### config.mk
export PLATFORM = asap7
export DESIGN_NAME = alu_seq_ctrl_flat
export DESIGN_NICKNAME = d
export VERILOG_FILES = /design/src/rtl/alu_seq_if.sv /design/src/rtl/alu_seq_ctrl.sv /design/src/flat_wrapper.sv
export SDC_FILE = /design/constraint.sdc
export NUM_CORES = 1
export LEC_CHECK = 0
export BUFFER_PORTS_ARGS = -buffer_cell BUFx4_ASAP7_75t_R
export CAP_MARGIN = 20
export CORE_MARGIN = 1.2
export CORE_UTILIZATION = 42
export CORNER = BC
export CTS_CLUSTER_DIAMETER = 25
export DETAILED_ROUTE_END_ITERATION = 10
export GPL_TIMING_DRIVEN = 0
export PLACE_DENSITY = 0.71
export SLEW_MARGIN = 20
export SYNTH_ARGS = -nofsm -noshare
export SYNTH_HDL_FRONTEND = slang
export SYNTH_SLANG_ARGS = --single-unit
### constraint.sdc
# times in ps, capacitances in fF
create_clock -name clk -period 330 [get_ports clk]
set_input_delay 49.5 -clock clk [delete_from_list [all_inputs] [get_ports clk]]
set_output_delay 49.5 -clock clk [all_outputs]
set_load 1 [all_outputs]
### src/rtl/alu_seq_if.sv
// Handshake and control bundle between instruction fetch, the sequencer and the datapath.
// The master side is fetch logic and the datapath; the slave side is the sequencer.
interface alu_seq_if;
    logic        s;
    logic [15:0] instr;
    logic        w;
    logic [2:0]  reg_num;
    logic [1:0]  vsel;
    logic        write;
    logic        loada;
    logic        loadb;
    logic        loadc;
    logic        loads;
    logic        asel;
    logic        bsel;
    logic [1:0]  alu_op;
    logic [1:0]  shift;
    logic [15:0] sximm8;
    logic        halted;
    logic        illegal;

    modport master (
        output s, instr,
        input  w, reg_num, vsel, write, loada, loadb, loadc, loads,
               asel, bsel, alu_op, shift, sximm8, halted, illegal
    );

    modport slave (
        input  s, instr,
        output w, reg_num, vsel, write, loada, loadb, loadc, loads,
               asel, bsel, alu_op, shift, sximm8, halted, illegal
    );
endinterface

### src/rtl/alu_seq_ctrl.sv
// Multi-cycle sequencer for the 16-bit datapath: latches one instruction on the start
// handshake and walks it through operand fetch, execute and write-back.
module alu_seq_ctrl #(
    parameter bit ENABLE_HALT  = 1'b1,
    parameter bit ILLEGAL_TRAP = 1'b0
) (
    input logic      clk,
    input logic      rst_n,
    alu_seq_if.slave bus
);

    typedef enum logic [2:0] {
        ST_WAIT   = 3'd0,
        ST_DECODE = 3'd1,
        ST_GET_A  = 3'd2,
        ST_GET_B  = 3'd3,
        ST_EXEC   = 3'd4,
        ST_WR_REG = 3'd5,
        ST_WR_IMM = 3'd6,
        ST_HALT   = 3'd7
    } state_t;

    typedef enum logic [2:0] {
        CL_ILLEGAL = 3'd0,
        CL_MOV_IMM = 3'd1,
        CL_MOV_REG = 3'd2,
        CL_ALU     = 3'd3,
        CL_CMP     = 3'd4,
        CL_MVN     = 3'd5,
        CL_HALT    = 3'd6
    } iclass_t;

    state_t      state_r;
    state_t      state_s;
    logic [15:0] ir_r;
    logic        ir_load_s;
    iclass_t     iclass_s;

    logic [2:0] opcode_s;
    logic [1:0] op_s;
    logic [2:0] rn_s;
    logic [2:0] rd_s;
    logic [1:0] sh_s;
    logic [2:0] rm_s;

    logic       w_s;
    logic [2:0] reg_num_s;
    logic [1:0] vsel_s;
    logic       write_s;
    logic       loada_s;
    logic       loadb_s;
    logic       loadc_s;
    logic       loads_s;
    logic       asel_s;
    logic [1:0] alu_op_s;
    logic [1:0] shift_s;
    logic       halted_s;
    logic       illegal_s;

    assign opcode_s = ir_r[15:13];
    assign op_s     = ir_r[12:11];
    assign rn_s     = ir_r[10:8];
    assign rd_s     = ir_r[7:5];
    assign sh_s     = ir_r[4:3];
    assign rm_s     = ir_r[2:0];

    // Sort an encoding into the instruction class that selects its state path.
    function automatic iclass_t classify(input logic [2:0] opc, input logic [1:0] opf);
        iclass_t cl;
        cl = CL_ILLEGAL;
        case (opc)
            3'b110: begin
                case (opf)
                    2'b10:   cl = CL_MOV_IMM;
                    2'b00:   cl = CL_MOV_REG;
                    default: cl = CL_ILLEGAL;
                endcase
            end
            3'b101: begin
                case (opf)
                    2'b01:   cl = CL_CMP;
                    2'b11:   cl = CL_MVN;
                    default: cl = CL_ALU;
                endcase
            end
            3'b111:  cl = ENABLE_HALT ? CL_HALT : CL_ILLEGAL;
            default: cl = CL_ILLEGAL;
        endcase
        return cl;
    endfunction

    assign iclass_s = classify(opcode_s, op_s);

    // State and instruction register; ir only moves while idle.
    always_ff @(posedge clk or negedge rst_n) begin
        if (!rst_n) begin
            state_r <= ST_WAIT;
            ir_r    <= 16'h0000;
        end else begin
            state_r <= state_s;
            if (ir_load_s) begin
                ir_r <= bus.instr;
            end else begin
                ir_r <= ir_r;
            end
        end
    end

    // Next-state and Moore output decode from state and ir.
    always_comb begin
        state_s   = state_r;
        ir_load_s = 1'b0;
        w_s       = 1'b0;
        reg_num_s = 3'd0;
        vsel_s    = 2'b00;
        write_s   = 1'b0;
        loada_s   = 1'b0;
        loadb_s   = 1'b0;
        loadc_s   = 1'b0;
        loads_s   = 1'b0;
        asel_s    = 1'b0;
        alu_op_s  = 2'b00;
        shift_s   = 2'b00;
        halted_s  = 1'b0;
        illegal_s = 1'b0;
        case (state_r)
            ST_WAIT: begin
                w_s = 1'b1;
                if (bus.s) begin
                    ir_load_s = 1'b1;
                    state_s   = ST_DECODE;
                end else begin
                    state_s = ST_WAIT;
                end
            end
            ST_DECODE: begin
                case (iclass_s)
                    CL_MOV_IMM:         state_s = ST_WR_IMM;
                    CL_MOV_REG, CL_MVN: state_s = ST_GET_B;
                    CL_ALU, CL_CMP:     state_s = ST_GET_A;
                    CL_HALT:            state_s = ST_HALT;
                    default: begin
                        illegal_s = 1'b1;
                        state_s   = ILLEGAL_TRAP ? ST_HALT : ST_WAIT;
                    end
                endcase
            end
            ST_GET_A: begin
                reg_num_s = rn_s;
                loada_s   = 1'b1;
                state_s   = ST_GET_B;
            end
            ST_GET_B: begin
                reg_num_s = rm_s;
                loadb_s   = 1'b1;
                shift_s   = sh_s;
                state_s   = ST_EXEC;
            end
            ST_EXEC: begin
                shift_s = sh_s;
                // MOV reg goes through the ALU as 0 + B; CMP only updates status.
                if (iclass_s == CL_MOV_REG) begin
                    asel_s   = 1'b1;
                    alu_op_s = 2'b00;
                    loadc_s  = 1'b1;
                    state_s  = ST_WR_REG;
                end else if (iclass_s == CL_CMP) begin
                    loads_s  = 1'b1;
                    alu_op_s = 2'b01;
                    state_s  = ST_WAIT;
                end else begin
                    alu_op_s = op_s;
                    loadc_s  = 1'b1;
                    state_s  = ST_WR_REG;
                end
            end
            ST_WR_REG: begin
                reg_num_s = rd_s;
                vsel_s    = 2'b00;
                write_s   = 1'b1;
                state_s   = ST_WAIT;
            end
            ST_WR_IMM: begin
                reg_num_s = rn_s;
                vsel_s    = 2'b01;
                write_s   = 1'b1;
                state_s   = ST_WAIT;
            end
            ST_HALT: begin
                halted_s = 1'b1;
                state_s  = ST_HALT;
            end
            default: begin
                state_s = ST_WAIT;
            end
        endcase
    end

    assign bus.w       = w_s;
    assign bus.reg_num = reg_num_s;
    assign bus.vsel    = vsel_s;
    assign bus.write   = write_s;
    assign bus.loada   = loada_s;
    assign bus.loadb   = loadb_s;
    assign bus.loadc   = loadc_s;
    assign bus.loads   = loads_s;
    assign bus.asel    = asel_s;
    assign bus.bsel    = 1'b0;
    assign bus.alu_op  = alu_op_s;
    assign bus.shift   = shift_s;
    assign bus.halted  = halted_s;
    assign bus.illegal = illegal_s;
    assign bus.sximm8  = {{8{ir_r[7]}}, ir_r[7:0]};

endmodule

### src/flat_wrapper.sv
// flat-port wrapper written by rule: the top's interface ports become plain ports
module alu_seq_ctrl_flat 
#(
    parameter bit ENABLE_HALT  = 1'b1,
    parameter bit ILLEGAL_TRAP = 1'b0
)
  (clk, rst_n, bus_s, bus_instr, bus_w, bus_reg_num, bus_vsel, bus_write, bus_loada, bus_loadb, bus_loadc, bus_loads, bus_asel, bus_bsel, bus_alu_op, bus_shift, bus_sximm8, bus_halted, bus_illegal);
  alu_seq_if bus_i ();
  input logic clk;
  input logic rst_n;
  input wire logic [$bits(bus_i.s)-1:0] bus_s;
  input wire logic [$bits(bus_i.instr)-1:0] bus_instr;
  output wire logic [$bits(bus_i.w)-1:0] bus_w;
  output wire logic [$bits(bus_i.reg_num)-1:0] bus_reg_num;
  output wire logic [$bits(bus_i.vsel)-1:0] bus_vsel;
  output wire logic [$bits(bus_i.write)-1:0] bus_write;
  output wire logic [$bits(bus_i.loada)-1:0] bus_loada;
  output wire logic [$bits(bus_i.loadb)-1:0] bus_loadb;
  output wire logic [$bits(bus_i.loadc)-1:0] bus_loadc;
  output wire logic [$bits(bus_i.loads)-1:0] bus_loads;
  output wire logic [$bits(bus_i.asel)-1:0] bus_asel;
  output wire logic [$bits(bus_i.bsel)-1:0] bus_bsel;
  output wire logic [$bits(bus_i.alu_op)-1:0] bus_alu_op;
  output wire logic [$bits(bus_i.shift)-1:0] bus_shift;
  output wire logic [$bits(bus_i.sximm8)-1:0] bus_sximm8;
  output wire logic [$bits(bus_i.halted)-1:0] bus_halted;
  output wire logic [$bits(bus_i.illegal)-1:0] bus_illegal;
  assign bus_i.s = bus_s;
  assign bus_i.instr = bus_instr;
  assign bus_w = bus_i.w;
  assign bus_reg_num = bus_i.reg_num;
  assign bus_vsel = bus_i.vsel;
  assign bus_write = bus_i.write;
  assign bus_loada = bus_i.loada;
  assign bus_loadb = bus_i.loadb;
  assign bus_loadc = bus_i.loadc;
  assign bus_loads = bus_i.loads;
  assign bus_asel = bus_i.asel;
  assign bus_bsel = bus_i.bsel;
  assign bus_alu_op = bus_i.alu_op;
  assign bus_shift = bus_i.shift;
  assign bus_sximm8 = bus_i.sximm8;
  assign bus_halted = bus_i.halted;
  assign bus_illegal = bus_i.illegal;
  alu_seq_ctrl #(.ENABLE_HALT(ENABLE_HALT), .ILLEGAL_TRAP(ILLEGAL_TRAP)) u_core (.clk(clk), .rst_n(rst_n), .bus(bus_i));
endmodule
==> results of run 1 <==
==> metrics by stage <==
stage | power (mW) | hold WS, ps
final | 0.663 | 15.3
after global routing | 0.692 | 15.6
after CTS | 0.668 | 17.1
after detailed placement | 0.626 | 52.9
after global placement | 0.621 | 52.0
after floorplan | 0.479 | 32.6
==> routing by layer <==
layer	vias to the layer above	share of wire	global-route usage	wire, um
M1	581	-	-	-
M5	0	0.067	0.0304	27
M3	104	0.46	0.124	186
M7	-	0	0	0
M6	0	0	0	0
M2	755	0.35	0.134	142
M4	35	0.12	0.0328	48
==> cell type report <==
cell class / count / area (sq um)
timing repair buffer: 51 / 5.21
inverter: 15 / 0.700
multi-input combinational: 81 / 7.74
fill: 250 / 14.4
tap: 46 / 1.34
buffer: 26 / 2.08
tie: 21 / 0.919
clock buffer: 4 / 0.292
sequential: 19 / 7.20
==> state kept, by name, summed over array words and instances (netlist names) <==
register,flops
u_core.ir_r,16
u_core.state_r,3
==> cell families after synthesis <==
kind of cell           after synthesis  share of synthesized area
AO/OA/AOI/OAI                       31                      0.178
AND/OR/NAND/NOR                     50                      0.256
buffers and inverters               41                      0.156
other                                2                    0.00491
flip-flops                          19                      0.404
==> synth_stat cells, types with 2 or more instances <==
cell type	n	area, sq um
BUFx2_ASAP7_75t_R	20	1.46
DFFASRHQNx1_ASAP7_75t_R	19	7.20
AND3x1_ASAP7_75t_R	16	1.40
AO21x1_ASAP7_75t_R	16	1.40
INVx1_ASAP7_75t_R	13	0.569
NOR2x1_ASAP7_75t_R	11	0.962
AND2x2_ASAP7_75t_R	7	0.612
OA21x2_ASAP7_75t_R	6	0.612
OAI21x1_ASAP7_75t_R	4	0.467
OR3x1_ASAP7_75t_R	4	0.350
BUFx3_ASAP7_75t_R	3	0.262
NAND2x1_ASAP7_75t_R	3	0.262
OA22x2_ASAP7_75t_R	3	0.437
OR2x2_ASAP7_75t_R	2	0.175
OR5x1_ASAP7_75t_R	2	0.233
==> placed cells by master, fill, tap and decap left out, types with 4 or more instances in the layout <==
cell type | netlist | layout
BUFx2_ASAP7_75t_R | 20 | 24
OR3x1_ASAP7_75t_R | 4 | 4
NOR2x1_ASAP7_75t_R | 11 | 11
AND2x2_ASAP7_75t_R | 7 | 7
BUFx4_ASAP7_75t_R | 1 | 52
OA21x2_ASAP7_75t_R | 6 | 6
DFFASRHQNx1_ASAP7_75t_R | 19 | 19
AO21x1_ASAP7_75t_R | 16 | 16
AND3x1_ASAP7_75t_R | 16 | 16
OAI21x1_ASAP7_75t_R | 4 | 4
INVx1_ASAP7_75t_R | 13 | 13
TIEHIx1_ASAP7_75t_R | 1 | 19
==> worst register-to-register path, stage by stage, from the launching register on <==
cell and delay, ps:
DFFASRHQNx1_ASAP7_75t_R 43, BUFx3_ASAP7_75t_R 21, AND3x2_ASAP7_75t_R 29, BUFx3_ASAP7_75t_R 22
AND3x1_ASAP7_75t_R 20, AO21x1_ASAP7_75t_R 12
==> report_power, final <==
group	internal, mW	switching, mW
Clock	0.0162	0.0273
Combinational	0.254	0.189
Sequential	0.147	0.0303
Total	0.417	0.246
==> path summary, 6_finish.rpt <==
| path | startpoint | end | slack, ps | depth (start not counted) |
|---|---|---|---|---|
| setup / recovery | u_core.state_r[0]$_DFF_PN0_ | bus_shift[0] | 86 | 6 |
| hold / removal | rst_n | u_core.state_r[2]$_DFF_PN0_ | 15 | 1 |
| setup reg to reg | u_core.state_r[2]$_DFF_PN0_ | u_core.ir_r[2]$_DFFE_PN0P_ | 170 | 5 |
| hold reg to reg | u_core.ir_r[6]$_DFFE_PN0P_ | u_core.ir_r[6]$_DFFE_PN0P_ | 53 | 2 |
| max in group asynchronous | rst_n | u_core.ir_r[0]$_DFFE_PN0P_ | 300 | 1 |
| min in group clk | bus_instr[13] | u_core.ir_r[13]$_DFFE_PN0P_ | 31 | 2 |
==> impl_metrics.ini, run 1 <==
[die]
die_height_um = 8.91
initial_core_util = 0.446
row_count = 23
floorplan.die_area_sq_um = 79.4
dieWidth_um = 8.91
design.portCount = 54
core_footprint_sq_um = 39.9

[power]
ir_worst_vdd_mv = 6.42
pwr_density_cell_nw_per_um2 = 26000
static-leakage-power_nw = 13.7

[route]
antenna_violation_net_count_after_detailed_routing = 0
drt_pass1_iterations = 2
route.vias.total = 1475
detail_route.drc_violations = 0
drt_first_iter_violations = 23
drt-total-wl_um = 405
avgViaCountPerCell = 5.61
avgRoutedWirePerCell_um = 1.54

[clock_network]
max-clock-path-buffers = 2
cts_root_buf = BUFx2_ASAP7_75t_R
cts_tree = built
htreeDepth = 1
cts_buffers = 3
worst_skew_pair.late_latency_ps = 34
tritoncts_num_sinks = 19
ctsResizeCount = 0
post_cts.repair.setup_buffers = 0
hold_buf_count_cts = 0
worst_setup_hold_path_clk_slew_ps = 25

[timing]
hold_viol_final = 0
timing.slew.headroom = 0.868
period_share = 0.739
grt_setup_unrepaired = no
setup_viol_count_final = 0
drv_slew = 0
timing.fmax_ghz = 4.10
timing.final.ws_setup_ps = 86.0
timing_worst_slew_pin_value_ps = 42.1
final.setup.tns_ps = 0
skew_ps = 3.14
final_period_minus_worst_setup_slack_ps = 244

[setup_path]
worst_ep_required_time_ps = 281
crit_path_cell_trace = BUFx4, INVx3, AND3x1, NOR2x1, NOR2x1, BUFx4
critPathTopFamily = buffers and inverters
path_class = flop to output pin
cp_slowest_cell = DFFASRHQNx1_ASAP7_75t_R
critPathLaunchType = flop
critPathArrivalTime_ps = 194
path_max_fanout = 10
setup.worst_path.end_class = output pin
critical-path-max-stage-delay_ps = 46
critPathBufInv = 3

[final_layout]
flow.area_growth_from_synthesis_pct = 43.0
finish.utilization = 0.639
final_cells = 263
drive_above_1_share = 0.484
antenna_cells = 0
final_design_area_no_fill_sq_um = 25.5
finish.net_count = 237

[place]
port_buffers = 51
globalplace.congestion = 0.491
dpl.hpwl_um = 340
placed_cells_incl_taps = 259
dp_slack_ps = 128
dpl_cell_area_sq_um = 25.2

[synthesis]
synthesis.area_sq_um = 17.8
asyncSetResetFlopFracSynth = 1.00
syn_inst = 143
synth_seq_cells = 19
syn_area_per_cell_sq_um = 0.125
synthFlopType = DFFASRHQNx1_ASAP7_75t_R
count_of_warnings_emitted_by_yosys = 1
synth.distinct_cells = 29
seq_area_frac_synth = 0.404

[min_path]
timing.hold.worst.class = input pin to async pin

[global_route]
groute.usage.overall = 0.0654
global_route_wire_length_before_repair_um = 661
number_of_global_route_vias_before_repair = 1479
overflow = 0
grt_max_degree = 20

[outcome]
outcome = complete, no violations

[flow_run]
max_cap_violations = 0
(Power assumes the default switching activity.)
==> run 2: changes to the inputs <==
--- a/config.mk
+++ b/config.mk
@@ -5,6 +5,7 @@
 export SDC_FILE = /design/constraint.sdc
 export NUM_CORES = 1
 export LEC_CHECK = 0
+export ABC_AREA = 1
 export BUFFER_PORTS_ARGS = -buffer_cell BUFx4_ASAP7_75t_R
 export CAP_MARGIN = 20
 export CORE_MARGIN = 1.2
@@ -13,7 +14,7 @@
 export CTS_CLUSTER_DIAMETER = 25
 export DETAILED_ROUTE_END_ITERATION = 10
 export GPL_TIMING_DRIVEN = 0
-export PLACE_DENSITY = 0.71
+export PLACE_DENSITY = 0.73
 export SLEW_MARGIN = 20
 export SYNTH_ARGS = -nofsm -noshare
 export SYNTH_HDL_FRONTEND = slang
==> constraint.sdc (replaced) <==
# times in ps, capacitances in fF
create_clock -name clk -period 200 [get_ports clk]
set_input_delay 30 -clock clk [delete_from_list [all_inputs] [get_ports clk]]
set_output_delay 30 -clock clk [all_outputs]
set_load 1 [all_outputs]
==> impl_metrics.ini, run 2 <==
[outcome]
outcome = complete, but fails checks
failed_checks = negative setup slack

[final_layout]
final_design_area_no_fill_sq_um = 27.6
finish.utilization = 0.680
largest_reg_flops = 16
antenna_cells = 0
most_common_cell_after_layout_fill_and_taps_aside = BUFx4_ASAP7_75t_R
finish.net_count = 259
largestRegisters = u_core.ir_r x16, u_core.state_r x3
fillers = 227
multiInputGateArea_sq_um = 8.14
drive_above_1_share = 0.498
register_area_sq_um = 7.20
layout.cells.most_common_list = 45 x BUFx4_ASAP7_75t_R, 25 x AND3x1_ASAP7_75t_R, 23 x BUFx2_ASAP7_75t_R, 22 x INVx1_ASAP7_75t_R
flow.area_growth_from_synthesis_pct = 50.6
registers.top_by_ff_count = u_core.ir_r

[die]
row_count = 23
design.portCount = 54
initial_core_util = 0.452
core_footprint_sq_um = 40.6
dieWidth_um = 9.01
floorplan.die_area_sq_um = 81.1
die_height_um = 9.01

[synthesis]
synth.distinct_cells = 23
synth_commonest_cells = 26 x AND3x1_ASAP7_75t_R, 23 x INVx1_ASAP7_75t_R, 19 x BUFx2_ASAP7_75t_R, 19 x DFFASRHQNx1_ASAP7_75t_R, 11 x NOR2x1_ASAP7_75t_R
synth_most_common_cell = AND3x1_ASAP7_75t_R
synth_seq_cells = 19
synthesis.area_sq_um = 18.3
synth.top_cells.by_area = DFFASRHQNx1_ASAP7_75t_R 39%, AND3x1_ASAP7_75t_R 12%, BUFx2_ASAP7_75t_R 7.6%, INVx1_ASAP7_75t_R 5.5%, NOR2x1_ASAP7_75t_R 5.3%
syn_area_per_cell_sq_um = 0.121
seq_area_frac_synth = 0.393
synthFlopType = DFFASRHQNx1_ASAP7_75t_R
asyncSetResetFlopFracSynth = 1.00
area_share_of_the_leading_cell_type_in_the_synthesized_netlist = 0.393
count_of_warnings_emitted_by_yosys = 1
synth_top_cell_by_area = DFFASRHQNx1_ASAP7_75t_R
syn_inst = 151

[clock_network]
cts_buffers = 3
cts_root_buf = BUFx2_ASAP7_75t_R
worst_skew_pair.late_latency_ps = 34
tritoncts_num_sinks = 19
worst_setup_hold_path_clk_slew_ps = 25
max-clock-path-buffers = 2
cts_tree = built
htreeDepth = 1

[timing]
grt_setup_unrepaired = yes
hold_viol_final = 0
setup_viol_count_final = 9
period_share = 1.14
timing.slew.headroom = 0.850
timing_worst_slew_pin_value_ps = 48.1
timing.fmax_ghz = 4.40
final_period_minus_worst_setup_slack_ps = 227
drv_slew = 0
timing.final.ws_setup_ps = -27.4
finalHoldWorstSlack_ps = 8.37
skew_ps = 2.29

[route]
drt-total-wl_um = 437
detail_route.drc_violations = 0
antenna_violation_net_count_after_detailed_routing = 0
detail_route.wirelength.m2_um = 164
avgRoutedWirePerCell_um = 1.53
m3_length_um = 197
avgViaCountPerCell = 5.52
m4_length_um = 46
drt_first_iter_violations = 15
route.vias.total = 1572
drt_pass1_iterations = 2

[power]
seq_power_share = 0.240
finalPower_mw = 1.15
static-leakage-power_nw = 16.0
pwr_density_cell_nw_per_um2 = 41500
internal_power_mw = 0.733
combinational_power_share = 0.672
ir_worst_vdd_mv = 11.8
p_clk_frac = 0.088
power.switching_fraction = 0.361
switchingPower_mw = 0.414

[setup_path]
setup.worst_path.end_class = output pin
critPathArrivalTime_ps = 197
path_class = flop to output pin
critPathLaunchType = flop
worst_ep_required_time_ps = 170
path_max_fanout = 4

[flow_run]
max_cap_violations = 0

[place]
globalplace.congestion = 0.486
dpl.hpwl_um = 346
dpl_cell_area_sq_um = 25.7
port_buffers = 51
dp_slack_ps = 0.0501

[global_route]
groute.usage.overall = 0.0683
overflow = 0
global_route_wire_length_before_repair_um = 697
number_of_global_route_vias_before_repair = 1507
grt_max_degree = 20

[min_path]
timing.hold.worst.class = input pin to async pin
-- run 2: changes by cell type after synthesis, moves of 9 or more --
cell	delta
AO21x1_ASAP7_75t_R	-10
AND3x1_ASAP7_75t_R	+10
INVx1_ASAP7_75t_R	+10
AO21x2_ASAP7_75t_R	+9
-- run 2: kinds of logic (layout without fill, tap and decap cells) --
family | count (synthesis) | count (layout) | synth area share
compound gates | 28 | 28 | 0.162
buf+inv | 47 | 116 | 0.165
flops | 19 | 19 | 0.393
other cells | 2 | 21 | 0.00477
simple gates | 55 | 55 | 0.274
-- run 2: repair_timing --
action | in CTS | in global routing
hold buffers | 1 | 0
resized for setup | 11 | 1
endpoints found under the setup margin | 13 | 15
hold endpoints to repair | 19 | 0
pin swaps | 6 | 5
cloned | 0 | 0
setup buffers | 11 | 3
-- run 2: power by group through the flow --
stage	clock network [mW]	logic [mW]	registers [mW]
finish	0.101	0.771	0.275
global route	0.107	0.808	0.279
CTS	0.102	0.770	0.275
detailed placement	0	0.691	0.286
global placement	0	0.681	0.285
floorplan	0	0.475	0.281
-- run 2: per-stage QoR --
stage | instances | TNS (ps)
3_5_place_dp | 267 | 0
2_1_floorplan | 170 | 0
4_1_cts | 283 | -55.4
5_1_grt | 285 | -141
3_3_place_gp | 267 | 0
6_report | 285 | -58.0
-- run 2: area by class of cell --
type | count | share of cell area
buffer | 22 | 0.0660
multi-input combinational | 83 | 0.295
tie | 21 | 0.0333
inverter | 24 | 0.0391
timing repair buffer | 66 | 0.241
tap | 46 | 0.0486
sequential | 19 | 0.261
clock buffer | 4 | 0.0164
-- run 2: critical path, stage by stage, from the launching register on --
cell and delay [ps]:
DFFASRHQNx1_ASAP7_75t_R 55, NOR2x1_ASAP7_75t_R 22, NAND2x1_ASAP7_75t_R 16, NOR2x1_ASAP7_75t_R 10, NOR2x1_ASAP7_75t_R 10, NAND2x1_ASAP7_75t_R 10, AOI21x1_ASAP7_75t_R 11, AND2x2_ASAP7_75t_R 16
BUFx6f_ASAP7_75t_R 11
-- run 2: final timing paths --
check	slack, ps	endpoint	start	cells past startpoint
worst max-delay path	-27	bus_illegal	u_core.ir_r[13]$_DFFE_PN0P_	8
worst min-delay path	8	u_core.ir_r[7]$_DFFE_PN0P_	rst_n	2
worst max register to register	11	u_core.ir_r[0]$_DFFE_PN0P_	u_core.state_r[1]$_DFF_PN0_	6
worst min register to register	49	u_core.ir_r[10]$_DFFE_PN0P_	u_core.ir_r[10]$_DFFE_PN0P_	2
max in group asynchronous	179	u_core.ir_r[0]$_DFFE_PN0P_	rst_n	2
min in group clk	13	u_core.ir_r[13]$_DFFE_PN0P_	bus_instr[13]	2
-- run 2: metal layers --
layer	part of all wire	track usage	up-vias
M1	-	-	623
M2	0.38	0.146	816
M3	0.45	0.134	106
M4	0.11	0.0243	27
M5	0.064	0.0307	0
M6	0	0	0
M7	0	0	-
==> run 3: changes to the inputs <==
--- a/config.mk
+++ b/config.mk
@@ -7,13 +7,13 @@
 export LEC_CHECK = 0
 export ABC_AREA = 1
 export BUFFER_PORTS_ARGS = -buffer_cell BUFx4_ASAP7_75t_R
-export CAP_MARGIN = 20
+export CAP_MARGIN = 15
+export CORE_ASPECT_RATIO = 1.4
 export CORE_MARGIN = 1.2
 export CORE_UTILIZATION = 42
 export CORNER = BC
 export CTS_CLUSTER_DIAMETER = 25
 export DETAILED_ROUTE_END_ITERATION = 10
-export GPL_TIMING_DRIVEN = 0
 export PLACE_DENSITY = 0.73
 export SLEW_MARGIN = 20
 export SYNTH_ARGS = -nofsm -noshare
==> impl_metrics.ini, run 3 (synthesis results as in run 2) <==
[place]
dp_slack_ps = 1.30
dpl.hpwl_um = 335
placed_cells_incl_taps = 259
port_buffers = 51
globalplace.congestion = 0.505

[die]
core_footprint_sq_um = 41.6
floorplan.die_area_sq_um = 81.5
design.portCount = 54
die_height_um = 10.2
dieWidth_um = 7.98
row_count = 28
initial_core_util = 0.440

[timing]
hold_viol_final = 0
timing.final.ws_setup_ps = -22.7
timing_worst_slew_pin_value_ps = 47.3
period_share = 1.11
drv_slew = 0
skew_ps = 2.19
timing.slew.headroom = 0.852
final_period_minus_worst_setup_slack_ps = 223
finalHoldWorstSlack_ps = 8.49
grt_setup_unrepaired = yes
setup_viol_count_final = 2
timing.fmax_ghz = 4.49

[final_layout]
drive_above_1_share = 0.480
antenna_cells = 0
largest_reg_flops = 16
flow.area_growth_from_synthesis_pct = 47.8
largestRegisters = u_core.ir_r x16, u_core.state_r x3
final_cells = 279
most_common_cell_after_layout_fill_and_taps_aside = BUFx4_ASAP7_75t_R
finish.net_count = 243
layout.cells.most_common_list = 40 x BUFx4_ASAP7_75t_R, 23 x AND3x1_ASAP7_75t_R, 21 x INVx1_ASAP7_75t_R
registers.top_by_ff_count = u_core.ir_r

[setup_path]
worst_setup_path_startpoint = u_core.ir_r[15]$_DFFE_PN0P_
critical_path.reg2reg.startpoint = u_core.state_r[2]$_DFF_PN0_
path_max_fanout = 4
worst_ep_required_time_ps = 170
setup.worst_path.end_class = output pin
critPathLaunchType = flop
r2r_cells = 5
reg2reg_to = u_core.ir_r[4]$_DFFE_PN0P_
critPathArrivalTime_ps = 193
path_class = flop to output pin
reg2reg_slack_ps = 22
critical_path_endpoint = bus_illegal

[power]
combinational_power_share = 0.666
power.switching_fraction = 0.370
internal_power_mw = 0.699
ir_worst_vdd_mv = 16.2
switchingPower_mw = 0.411
static-leakage-power_nw = 15.7
seq_power_share = 0.244
p_clk_frac = 0.090
pwr_density_cell_nw_per_um2 = 41000

[clock_network]
htreeDepth = 1
cts_root_buf = BUFx2_ASAP7_75t_R
max-clock-path-buffers = 2
tritoncts_num_sinks = 19
cts_tree = built
cts_buffers = 3
worst_setup_hold_path_clk_slew_ps = 25
worst_skew_pair.late_latency_ps = 34

[route]
route.vias.total = 1514
drt_pass1_iterations = 2
detail_route.drc_violations = 0
drt_first_iter_violations = 43
avgViaCountPerCell = 5.43
drt-total-wl_um = 425
antenna_violation_net_count_after_detailed_routing = 0
avgRoutedWirePerCell_um = 1.52

[min_path]
timing.hold.worst.class = input pin to async pin

[global_route]
global_route_wire_length_before_repair_um = 693
groute.usage.overall = 0.0648
grt_max_degree = 20
overflow = 0
number_of_global_route_vias_before_repair = 1524

[flow_run]
max_cap_violations = 0

[outcome]
failed_checks = negative setup slack
outcome = complete, but fails checks
-- run 3: cell types whose count changed in the layout (fill, tap and decap cells not counted), sizes merged --
cell,previous run,this run
BUF,92,76
-- run 3: what timing repair did --
action,4_1_cts,5_1_grt
hold buffers,1,0
pin swaps,12,7
hold endpoints to repair,19,0
setup buffers,12,4
resized for setup,22,2
endpoints found under the setup margin,13,15
-- run 3: worst min path at each step --
stage          startpoint                         end  slack [ps]
5_1_grt             rst_n  u_core.ir_r[5]$_DFFE_PN0P_           8
6_report            rst_n  u_core.ir_r[7]$_DFFE_PN0P_           8
3_5_place_dp        rst_n  u_core.ir_r[7]$_DFFE_PN0P_          39
4_1_cts             rst_n  u_core.ir_r[7]$_DFFE_PN0P_           8
3_3_place_gp        rst_n  u_core.ir_r[7]$_DFFE_PN0P_          39
2_1_floorplan       rst_n  u_core.ir_r[0]$_DFFE_PN0P_          13
-- run 3: power groups by stage --
stage / clock network (mW) / logic (mW) / registers [mW]
floorplan: 0 / 0.475 / 0.281
global placement: 0 / 0.607 / 0.286
detailed placement: 0 / 0.614 / 0.289
CTS: 0.101 / 0.725 / 0.275
global route: 0.106 / 0.772 / 0.274
finish: 0.0999 / 0.739 / 0.271
-- run 3: stage by stage --
step / total power, mW / area (sq um) / setup TNS (ps) / utilization
after floorplan: 0.756 / 19.2 / 0 / -
after global placement: 0.893 / 24.5 / 0 / 0.589
after detailed placement: 0.903 / 24.5 / 0 / 0.589
after CTS: 1.10 / 26.8 / -54.5 / 0.644
after global routing: 1.15 / 27.1 / -76.8 / 0.651
final: 1.11 / 27.1 / -24.1 / 0.651
-- run 3: layout make-up --
class | count | area (sq um)
Fill cell | 224 | 14.6
Multi-Input combinational cell | 83 | 8.49
Timing Repair Buffer | 72 | 7.30
Sequential cell | 19 | 7.20
Tap cell | 56 | 1.63
Inverter | 24 | 1.09
Tie cell | 21 | 0.919
Clock buffer | 4 | 0.452
-- run 3: layer usage --
layer,share of wire,GRT usage,vias up,wire length [um]
M7,0,0,-,0
M6,0,0,0,0
M5,0.054,0.0282,0,23
M4,0.092,0.0219,29,39
M3,0.52,0.142,88,221
M2,0.33,0.121,806,140
M1,-,-,591,-
-- run 3: worst max-delay path, cell delays in order, from the launching register on --
cell	delay, ps
DFFASRHQNx1_ASAP7_75t_R	53
NOR2x1_ASAP7_75t_R	21
NAND2x1_ASAP7_75t_R	13
NOR2x1_ASAP7_75t_R	10
NOR2x1_ASAP7_75t_R	9
NAND2x1_ASAP7_75t_R	12
AOI21x1_ASAP7_75t_R	10
AND2x2_ASAP7_75t_R	18
BUFx6f_ASAP7_75t_R	11
